[src/rtl/uart_rx_path_if.sv]
// Host-side FIFO read interface of the UART receive path.
interface uart_rx_path_if #(
  parameter int unsigned DBit = 8
);
  logic            read_en;
  logic [DBit-1:0] read_data;
  logic            empty;
  logic            full;

  // Host pops words and watches the flags.
  modport master (
    output read_en,
    input  read_data,
    input  empty,
    input  full
  );

  // Receive path presents the FIFO head and flags.
  modport slave (
    input  read_en,
    output read_data,
    output empty,
    output full
  );
endinterface

[src/rtl/uart_rx_path.sv]
// UART receive path: baud-tick timer, 2-flop rx synchronizer, 16x oversampling
// receiver FSM and a first-word-fall-through receive FIFO.
module uart_rx_path #(
  parameter int unsigned Bit      = 10,
  parameter int unsigned DBit     = 8,
  parameter int unsigned StopTick = 16,
  parameter int unsigned Depth    = 8
) (
  input  logic            clk,
  input  logic            rst,
  input  logic [Bit-1:0]  input_number,
  input  logic            rx,
  output logic            frame_err,
  output logic            overrun,
  uart_rx_path_if.slave   rd_if
);

  // s must reach both 15 (data bit) and StopTick-1 (stop bit).
  localparam int unsigned SMax = (StopTick > 16) ? StopTick : 16;
  localparam int unsigned SW   = $clog2(SMax);
  localparam int unsigned NW   = $clog2(DBit);
  localparam int unsigned PW   = $clog2(Depth);
  localparam int unsigned CW   = PW + 1;

  localparam logic [SW-1:0] SMidStart = SW'(7);
  localparam logic [SW-1:0] SLastData = SW'(15);
  localparam logic [SW-1:0] SLastStop = SW'(StopTick - 1);
  localparam logic [NW-1:0] NLast     = NW'(DBit - 1);
  localparam logic [CW-1:0] CntFull   = CW'(Depth);

  typedef enum logic [1:0] {StIdle, StStart, StData, StStop} state_e;

  // ---------------------------------------------------------------------------
  // Baud timer and input synchronizer
  // ---------------------------------------------------------------------------
  logic [Bit-1:0] cnt_q, cnt_d;
  logic           sync1_q, sync2_q;
  logic           s_tick;
  logic           rx_s;

  // Timer wraps at input_number; a new divisor is seen at the next compare.
  always_comb begin
    s_tick = (cnt_q == input_number);
    cnt_d  = s_tick ? '0 : cnt_q + 1'b1;
    rx_s   = sync2_q;
  end

  // Timer count and synchronizer flops; sync resets to line-idle (1).
  always_ff @(posedge clk or posedge rst) begin
    if (rst) begin
      cnt_q   <= '0;
      sync1_q <= 1'b1;
      sync2_q <= 1'b1;
    end else begin
      cnt_q   <= cnt_d;
      sync1_q <= rx;
      sync2_q <= sync1_q;
    end
  end

  // ---------------------------------------------------------------------------
  // Receiver FSM
  // ---------------------------------------------------------------------------
  state_e          state_q, state_d;
  logic [SW-1:0]   s_q, s_d;
  logic [NW-1:0]   n_q, n_d;
  logic [DBit-1:0] shift_q, shift_d;
  logic            rx_done;

  // FSM state and datapath registers.
  always_ff @(posedge clk or posedge rst) begin
    if (rst) begin
      state_q <= StIdle;
      s_q     <= '0;
      n_q     <= '0;
      shift_q <= '0;
    end else begin
      state_q <= state_d;
      s_q     <= s_d;
      n_q     <= n_d;
      shift_q <= shift_d;
    end
  end

  // Next state: sample mid start bit, then every 16 ticks per data bit.
  always_comb begin
    state_d = state_q;
    s_d     = s_q;
    n_d     = n_q;
    shift_d = shift_q;
    unique case (state_q)
      StIdle: begin
        if (!rx_s) begin
          state_d = StStart;
          s_d     = '0;
        end
      end
      StStart: begin
        if (s_tick) begin
          if (s_q == SMidStart) begin
            if (rx_s) begin
              state_d = StIdle;  // glitch shorter than half a bit
            end else begin
              state_d = StData;
              s_d     = '0;
              n_d     = '0;
            end
          end else begin
            s_d = s_q + 1'b1;
          end
        end
      end
      StData: begin
        if (s_tick) begin
          if (s_q == SLastData) begin
            shift_d = {rx_s, shift_q[DBit-1:1]};
            s_d     = '0;
            if (n_q == NLast) begin
              state_d = StStop;
            end else begin
              n_d = n_q + 1'b1;
            end
          end else begin
            s_d = s_q + 1'b1;
          end
        end
      end
      StStop: begin
        if (s_tick) begin
          if (s_q == SLastStop) begin
            state_d = StIdle;
          end else begin
            s_d = s_q + 1'b1;
          end
        end
      end
      default: state_d = StIdle;
    endcase
  end

  // Outputs: done/error strobes on the final stop-bit sample.
  always_comb begin
    rx_done   = 1'b0;
    frame_err = 1'b0;
    if (state_q == StStop && s_tick && s_q == SLastStop) begin
      rx_done   = rx_s;
      frame_err = !rx_s;
    end
  end

  // ---------------------------------------------------------------------------
  // Receive FIFO
  // ---------------------------------------------------------------------------
  logic [DBit-1:0] mem_q [Depth];
  logic [DBit-1:0] mem_d [Depth];
  logic [PW-1:0]   wr_ptr_q, wr_ptr_d;
  logic [PW-1:0]   rd_ptr_q, rd_ptr_d;
  logic [CW-1:0]   count_q, count_d;
  logic            full_q, full_d;
  logic            empty_q, empty_d;
  logic            rd_en, wr_en, at_full;

  // A pop frees the slot in the same clock, so full+read still accepts a write.
  always_comb begin
    at_full  = (count_q == CntFull);
    rd_en    = rd_if.read_en && (count_q != '0);
    wr_en    = rx_done && (!at_full || rd_en);
    overrun  = rx_done && at_full && !rd_en;
    mem_d    = mem_q;
    wr_ptr_d = wr_ptr_q;
    rd_ptr_d = rd_ptr_q;
    count_d  = count_q;
    if (wr_en) begin
      mem_d[wr_ptr_q] = shift_q;
      wr_ptr_d        = wr_ptr_q + 1'b1;
    end
    if (rd_en) begin
      rd_ptr_d = rd_ptr_q + 1'b1;
    end
    case ({wr_en, rd_en})
      2'b10:   count_d = count_q + 1'b1;
      2'b01:   count_d = count_q - 1'b1;
      default: count_d = count_q;
    endcase
    full_d  = (count_d == CntFull);
    empty_d = (count_d == '0);
  end

  // FIFO storage, pointers, count and registered flags.
  always_ff @(posedge clk or posedge rst) begin
    if (rst) begin
      for (int i = 0; i < Depth; i++) begin
        mem_q[i] <= '0;
      end
      wr_ptr_q <= '0;
      rd_ptr_q <= '0;
      count_q  <= '0;
      full_q   <= 1'b0;
      empty_q  <= 1'b1;
    end else begin
      mem_q    <= mem_d;
      wr_ptr_q <= wr_ptr_d;
      rd_ptr_q <= rd_ptr_d;
      count_q  <= count_d;
      full_q   <= full_d;
      empty_q  <= empty_d;
    end
  end

  // Host-facing FIFO view.
  always_comb begin
    rd_if.read_data = mem_q[rd_ptr_q];
    rd_if.full      = full_q;
    rd_if.empty     = empty_q;
  end

endmodule
[src/flat_wrapper.sv]
// flat-port wrapper written by rule: the top's interface ports become plain ports
module uart_rx_path_flat 
#(
  parameter int unsigned Bit      = 10,
  parameter int unsigned DBit     = 8,
  parameter int unsigned StopTick = 16,
  parameter int unsigned Depth    = 8
)
  (clk, rst, input_number, rx, frame_err, overrun, rd_if_read_en, rd_if_read_data, rd_if_empty, rd_if_full);
  uart_rx_path_if #(.DBit(DBit)) rd_if_i ();
  input  logic clk;
  input  logic rst;
  input  logic [Bit-1:0] input_number;
  input  logic rx;
  output logic frame_err;
  output logic overrun;
  input wire logic [$bits(rd_if_i.read_en)-1:0] rd_if_read_en;
  output wire logic [$bits(rd_if_i.read_data)-1:0] rd_if_read_data;
  output wire logic [$bits(rd_if_i.empty)-1:0] rd_if_empty;
  output wire logic [$bits(rd_if_i.full)-1:0] rd_if_full;
  assign rd_if_i.read_en = rd_if_read_en;
  assign rd_if_read_data = rd_if_i.read_data;
  assign rd_if_empty = rd_if_i.empty;
  assign rd_if_full = rd_if_i.full;
  uart_rx_path #(.Bit(Bit), .DBit(DBit), .StopTick(StopTick), .Depth(Depth)) u_core (.clk(clk), .rst(rst), .input_number(input_number), .rx(rx), .frame_err(frame_err), .overrun(overrun), .rd_if(rd_if_i));
endmodule
[config.mk]
export PLATFORM = asap7
export DESIGN_NAME = uart_rx_path_flat
export DESIGN_NICKNAME = d
export VERILOG_FILES = /design/src/rtl/uart_rx_path_if.sv /design/src/rtl/uart_rx_path.sv /design/src/flat_wrapper.sv
export SDC_FILE = /design/constraint.sdc
export NUM_CORES = 1
export LEC_CHECK = 0
export BUFFER_PORTS_ARGS = -buffer_cell BUFx2_ASAP7_75t_R
export CORE_ASPECT_RATIO = 1.1
export CORE_MARGIN = 3
export CORE_UTILIZATION = 54
export CORNER = BC
export DETAILED_ROUTE_END_ITERATION = 8
export PLACE_DENSITY = 0.76
export SLEW_MARGIN = 20
export SYNTH_ARGS = -nofsm -noshare
export SYNTH_HDL_FRONTEND = slang
export SYNTH_SLANG_ARGS = --single-unit
[constraint.sdc]
# times in ps, capacitances in fF
create_clock -name clk -period 320 [get_ports clk]
set_input_delay 64 -clock clk [delete_from_list [all_inputs] [get_ports clk]]
set_output_delay 64 -clock clk [all_outputs]
set_load 2 [all_outputs]
==> impl_metrics.tcl, run 1 <==
set metrics [dict create \
    viasPerCell 6.754 \
    power_frac_comb 0.484 \
    critPathBufInv 2 \
    core_area_um2 162.2 \
    ioPinCount 26 \
    critical_path_depth 6 \
    final-instance-count-excl-fill 865 \
    ys.flop_type "DFFASRHQNx1" \
    p_switching_uw 527.1 \
    layout_common_cells "DFFASRHQNx1 (105), TIEHIx1 (105), NAND2x1 (99), INVx1 (87), OA21x2 (75)" \
    timing.rr.start "u_core.cnt_q[9]$_DFF_PP0_" \
    crit_path_cell_trace "XNOR2x2 > OR4x1 > OR4x1 > BUFx3 > NOR2x1 > BUFx2" \
    wl_m2_um 568 \
    fin_setup_tns_ps 0 \
    min_path_cells 1 \
    cp.required_ps 256 \
    grt_max_degree 44 \
    drtIter0Drc 156 \
    first_pass_iters 4 \
    fill_cells 878 \
    grt_usage 0.05442 \
    dieWidth_um 18.33 \
    grt_remaining_overflow 0 \
    routed-wl-m3_um 873 \
    endpoint_kind "output port" \
    clock_sinks 105 \
    area_growth_syn_to_layout_pct 10.29 \
    cts_buffers 9 \
    power_density_nw_per_um2 13800 \
    place.gp.congestion 0.5371 \
    drcViolationCount 0 \
    cts_max_level 3 \
    initial_core_util 0.5568 \
    fin_skew_ps 4.200 \
    seq_power_share 0.320 \
    dr_total_vias 5842 \
    arrival_ps 248 \
    n_antenna_cell 0 \
    async_reset_ff_frac 1.000 \
    path_common_cell "OR4x1" \
    cts_tree "done" \
    timing.slew.headroom 0.5940 \
    first_global_vias 5563 \
    drive_above_1_share 0.3090 \
    yosysSeqAreaShare 0.4408 \
    dp_slack_ps 23.07 \
    cp_max_fo 9 \
    clkLatencyLatePin_ps 50 \
    slowest_delay_ps 59 \
    root_buffer "BUFx4" \
    r2r_slack_ps 39 \
    r2r_end "u_core.rd_if.full$_DFF_PP0_" \
    fp.dieH_um 19.56 \
    status "completed" \
    worst_setup_path_start_kind "flip-flop" \
    portBuffers 25 \
    slew_viol_final 0 \
    critical_path_class "reg -> out" \
    cp_slowest_cell "DFFASRHQNx1" \
    min_period_over_period 0.9736 \
    period_minus_slack_ps 311.5 \
    placementRows 49 \
    clock_path_buffers 2 \
    nNetsFinal 777 \
    yosys_register_bits 105 \
    synth.avg_cell_area_um2 0.1406 \
    clkTransAtPathRegs_ps 21 \
    min_from "rx" \
    internal_power_uw 846.7 \
    ir_drop_mv 3.646 \
    path_delay_family "simple AND/OR/NAND/NOR gates" \
    hp-class "in -> reg" \
    max_cap_violations 0 \
    setup_violations 0 \
    grt_pass1_wl_mm 2.644 \
    syn_area_um2 90.29 \
    hold_viol_final 0 \
    dieArea_um2 358.6 \
    swShare 0.3837 \
    reg2regPathDepth 8 \
    dpl.hpwl_mm 1.167 \
    ys_warn_count 1 \
    synthCells 642 \
    min_to "u_core.sync1_q$_DFF_PP1_" \
    power_frac_clock 0.196 \
    whs_ps 11.24 \
    rsz0062_at_grt "false" \
    worstMarginPinSlew_ps 129.9 \
    cts_hold_buf 0 \
    wl_per_cell_um 1.862 \
    worst_slack_ps 8.456 \
    placed_cells 838 \
    totalWireLength_mm 1.611 \
    cellLeakagePower_uw 0.05472 \
    antenna_left 0 \
    dr_wl_m4_um 140 \
    max_freq_mhz 3210 \
    synthDistinctLibCells 36 \
    post-route-util 0.6140 \
]
==> power by group through the flow <==
stage	registers [µW]	clock network (µW)	logic, µW
final	440	269	665
after global routing	443	287	694
after CTS	441	273	653
after detailed placement	460	0	633
after global placement	458	0	626
after floorplan	424	0	571
==> metal layers <==
metal,share of wire,vias to the layer above,GRT usage
M3,0.54,260,0.1211
M1,-,2242,-
M6,0,0,0
M4,0.087,25,0.01929
M7,0,-,0
M2,0.35,3315,0.1101
M5,0.018,0,0.01149
==> Yosys cell counts (2+ instances only) <==
cell type / instances / area (µm²)
NAND3x1: 3 / 0.4811
BUFx6f: 3 / 0.4374
AND2x2: 27 / 2.362
BUFx4f: 7 / 0.8165
XOR2x2: 13 / 2.085
OA22x2: 3 / 0.4374
BUFx3: 5 / 0.4374
OR3x1: 21 / 1.837
AOI21x1: 11 / 1.283
AND4x1: 11 / 1.123
AND3x1: 17 / 1.487
NOR2x1: 18 / 1.575
INVx1: 88 / 3.849
BUFx2: 26 / 1.895
OA211x2: 27 / 3.149
NAND2x1: 99 / 8.661
AO21x1: 30 / 2.624
AND5x2: 8 / 2.333
OR5x1: 2 / 0.2333
AND5x1: 2 / 0.2333
AOI22x1: 2 / 0.2916
OAI21x1: 7 / 0.8165
DFFASRHQNx1: 105 / 39.80
AOI211x1: 2 / 0.3499
XNOR2x2: 13 / 2.085
OR2x2: 5 / 0.4374
OR4x1: 4 / 0.4082
OA21x2: 75 / 7.655
==> cell type report <==
| cell class | count | area, µm² | share of cell area |
|---|---|---|---|
| clock buffers | 15 | 1.560 | 0.01567 |
| multi-input cells | 407 | 43.03 | 0.4321 |
| inverters | 88 | 3.864 | 0.03880 |
| repair buffers | 46 | 3.776 | 0.03792 |
| well taps | 98 | 2.858 | 0.02870 |
| flip-flops and latches | 105 | 39.80 | 0.3997 |
| tie cells | 105 | 4.593 | 0.04612 |
| clock inverters | 1 | 0.1021 | 0.001025 |
==> timing repair <==
action	in CTS	in global routing
gates resized for setup	1	0
setup endpoints to repair	2	4
pin swaps	0	1
setup buffers	5	6
==> state kept, by name (all words and copies together) (netlist names) <==
signal              count
u_core.shift_q          8
u_core.cnt_q           10
u_core.state_q          2
u_core.s_q              4
u_core.rx_s             1
u_core.rd_ptr_q         3
u_core.rd_if.full       1
u_core.count_q          4
u_core.n_q              3
u_core.sync1_q          1
u_core.wr_ptr_q         3
u_core.mem_q           64
u_core.rd_if.empty      1
==> cells by family after synthesis <==
| logic type | count (synthesis) | share of synthesized area |
|---|---|---|
| AO/OA/AOI/OAI | 160 | 0.1892 |
| XOR/XNOR | 26 | 0.04618 |
| adder cells (fa/ha/maj) | 1 | 0.002261 |
| buffers and inverters | 129 | 0.08235 |
| flip-flops | 105 | 0.4408 |
| other | 1 | 0.0004844 |
| AND/OR/NAND/NOR | 220 | 0.2387 |
==> worst max-delay path by stage <==
stage | startpoint | to | slack, ps
floorplan | u_core.state_q[0]$_DFFE_PP0P_ | u_core.rd_if.full$_DFF_PP0_ | 24
global placement | input_number[1] | u_core.rd_if.full$_DFF_PP0_ | 26
detailed placement | input_number[1] | u_core.rd_if.full$_DFF_PP0_ | 23
CTS | u_core.s_q[1]$_DFFE_PP0P_ | overrun | 1
global route | u_core.cnt_q[9]$_DFF_PP0_ | overrun | 1
finish | u_core.cnt_q[9]$_DFF_PP0_ | overrun | 8
==> metrics by stage <==
step	total power, µW	cell area, µm²
floorplan	995.1	94.86
global placement	1084	96.94
detailed placement	1093	96.94
CTS	1368	99.06
global route	1424	99.58
finish	1374	99.58
No activity file was read; power rests on OpenSTA's default activity.
==> run 2, diff against run 1 <==
--- a/config.mk
+++ b/config.mk
@@ -11,6 +11,8 @@
 export CORE_UTILIZATION = 54
 export CORNER = BC
 export DETAILED_ROUTE_END_ITERATION = 8
+export GPL_TIMING_DRIVEN = 0
+export MAX_ROUTING_LAYER = M5
 export PLACE_DENSITY = 0.76
 export SLEW_MARGIN = 20
 export SYNTH_ARGS = -nofsm -noshare
==> run 2 against run 1 <==
Compared with the run above:
- flip-flop and latch count stayed put
- sequential power is 5.2% lower
- non-clock buffer count is 30 higher
- setup slack worse by 0.72 ps
- final area is 3.2% higher
- die area stayed put
- hold slack worse by 0.95 ps
- critical endpoint is now frame_err
- largest cell class unchanged
==> impl_metrics.tcl, run 2 (synthesized netlist as in run 1, its figures left out) <==
set metrics [dict create \
    status "completed" \
    root_buffer "BUFx4" \
    max_freq_mhz 3202 \
    grt_pass1_wl_mm 2.782 \
    hold_viol_final 0 \
    fp.dieH_um 19.56 \
    grt_usage 0.07642 \
    grt_remaining_overflow 0 \
    place.gp.congestion 0.5954 \
    worstMarginPinSlew_ps 68.15 \
    grt_max_degree 48 \
    hp-class "in -> reg" \
    p_switching_uw 537.1 \
    ioPinCount 26 \
    drive_above_1_share 0.3338 \
    max_cap_violations 0 \
    core_area_um2 162.2 \
    first_global_vias 5548 \
    clkTransAtPathRegs_ps 23 \
    worst_setup_path_start_kind "flip-flop" \
    setup_violations 0 \
    swShare 0.3871 \
    cts_tree "done" \
    dpl-instance-area_um2 100.2 \
    placementRows 49 \
    worst_slack_ps 7.731 \
    placed_cells 871 \
    reg_top3 "u_core.mem_q (64), u_core.cnt_q (10), u_core.shift_q (8)" \
    layout_common_cells "DFFASRHQNx1 (105), TIEHIx1 (105), NAND2x1 (99), INVx1 (87), OA21x2 (75)" \
    drcViolationCount 0 \
    cp.required_ps 256 \
    largest_register_ffs 64 \
    min_period_over_period 0.9758 \
    rsz0062_at_grt "true" \
    period_minus_slack_ps 312.3 \
    wl_per_cell_um 1.940 \
    dieWidth_um 18.33 \
    n_antenna_cell 0 \
    clkLatencyLatePin_ps 50 \
    endpoint_kind "output port" \
    area_growth_syn_to_layout_pct 13.84 \
    totalPowerFinal_uw 1387 \
    antenna_left 0 \
    power_density_nw_per_um2 13500 \
    totalWireLength_mm 1.736 \
    arrival_ps 248 \
    r2r_slack_ps 10 \
    power_frac_clock 0.207 \
    stdcell_area_um2 102.8 \
    initial_core_util 0.5568 \
    dpl.hpwl_mm 1.264 \
    dr_total_vias 6033 \
    seq_power_share 0.300 \
    clock_path_buffers 2 \
    ir_drop_mv 4.061 \
    dp_slack_ps -3.118 \
    viasPerCell 6.741 \
    power_frac_comb 0.492 \
    internal_power_uw 850.3 \
    cts_max_level 3 \
    first_pass_iters 4 \
    cts_buffers 9 \
    timing.slew.headroom 0.7870 \
    nNetsFinal 807 \
    cellLeakagePower_uw 0.05864 \
    slew_viol_final 0 \
    regMostFlops "u_core.mem_q" \
    cts_hold_buf 0 \
    portBuffers 25 \
    drtIter0Drc 133 \
    fin_skew_ps 3.921 \
    fill_cells 840 \
    cp_max_fo 10 \
    clock_sinks 105 \
    whs_ps 10.29 \
    critical_path_class "reg -> out" \
    final-instance-count-excl-fill 895 \
    dieArea_um2 358.6 \
]
## run 2: metal layers
metal / routed length, µm / vias to the layer above / global-route usage
M4: 156 / 24 / 0.01672
M3: 925 / 286 / 0.1269
M6: 0 / 0 / -
M2: 625 / 3421 / 0.1245
M5: 29 / 0 / 0.01491
M7: 0 / - / -
M1: - / 2302 / -
## run 2: what timing repair did
item | 4_1_cts | 5_1_grt
setup buffers | 2 | 7
endpoints found under the setup margin | 5 | 7
resized for setup | 1 | 3
pin swaps | 0 | 2
cloned | 0 | 0
## run 2: through the flow
stage,setup TNS (ps),util
after floorplan,0,-
after global placement,0,0.6138
after detailed placement,-3.118,0.6178
after CTS,0,0.6294
after global routing,-1.576,0.6338
final,0,0.6338
## run 2: final cells by class
type | instances | area, µm² | area share
timing repair buffer | 36 | 3.251 | 0.03163
tap | 98 | 2.858 | 0.02780
sequential | 105 | 39.80 | 0.3872
clock buffer | 12 | 1.458 | 0.01418
multi-input combinational | 407 | 43.01 | 0.4184
clock inverter | 4 | 0.2916 | 0.002837
tie | 105 | 4.593 | 0.04468
buffer | 40 | 3.645 | 0.03546
inverter | 88 | 3.878 | 0.03773
## run 2: worst max-delay path, cell delays in order, from the launching register on
cell,delay (ps)
DFFASRHQNx1,59
XOR2x2,31
AND4x1,23
AND3x1,25
BUFx6f,19
AND4x1,23
BUFx2,16
## run 2: path summary, 6_finish.rpt
kind                                      startpoint                           end  cells after the start
setup / recovery           u_core.cnt_q[5]$_DFF_PP0_                     frame_err                      6
hold / removal                                    rx      u_core.sync1_q$_DFF_PP1_                      1
setup reg to reg           u_core.s_q[1]$_DFFE_PP0P_   u_core.rd_if.full$_DFF_PP0_                      9
hold reg to reg             u_core.sync1_q$_DFF_PP1_         u_core.rx_s$_DFF_PP1_                      1
max in group asynchronous                        rst  u_core.rd_if.empty$_DFF_PP1_                      4
min in group asynchronous                        rst     u_core.n_q[0]$_DFFE_PP0P_                      2
## run 2: power by group through the flow
stage / Clock [µW] / Combinational, µW / Sequential, µW
2_1_floorplan: 0 / 571 / 424
3_3_place_gp: 0 / 667 / 428
3_5_place_dp: 0 / 677 / 429
4_1_cts: 289 / 677 / 417
5_1_grt: 303 / 713 / 420
6_report: 287 / 683 / 417
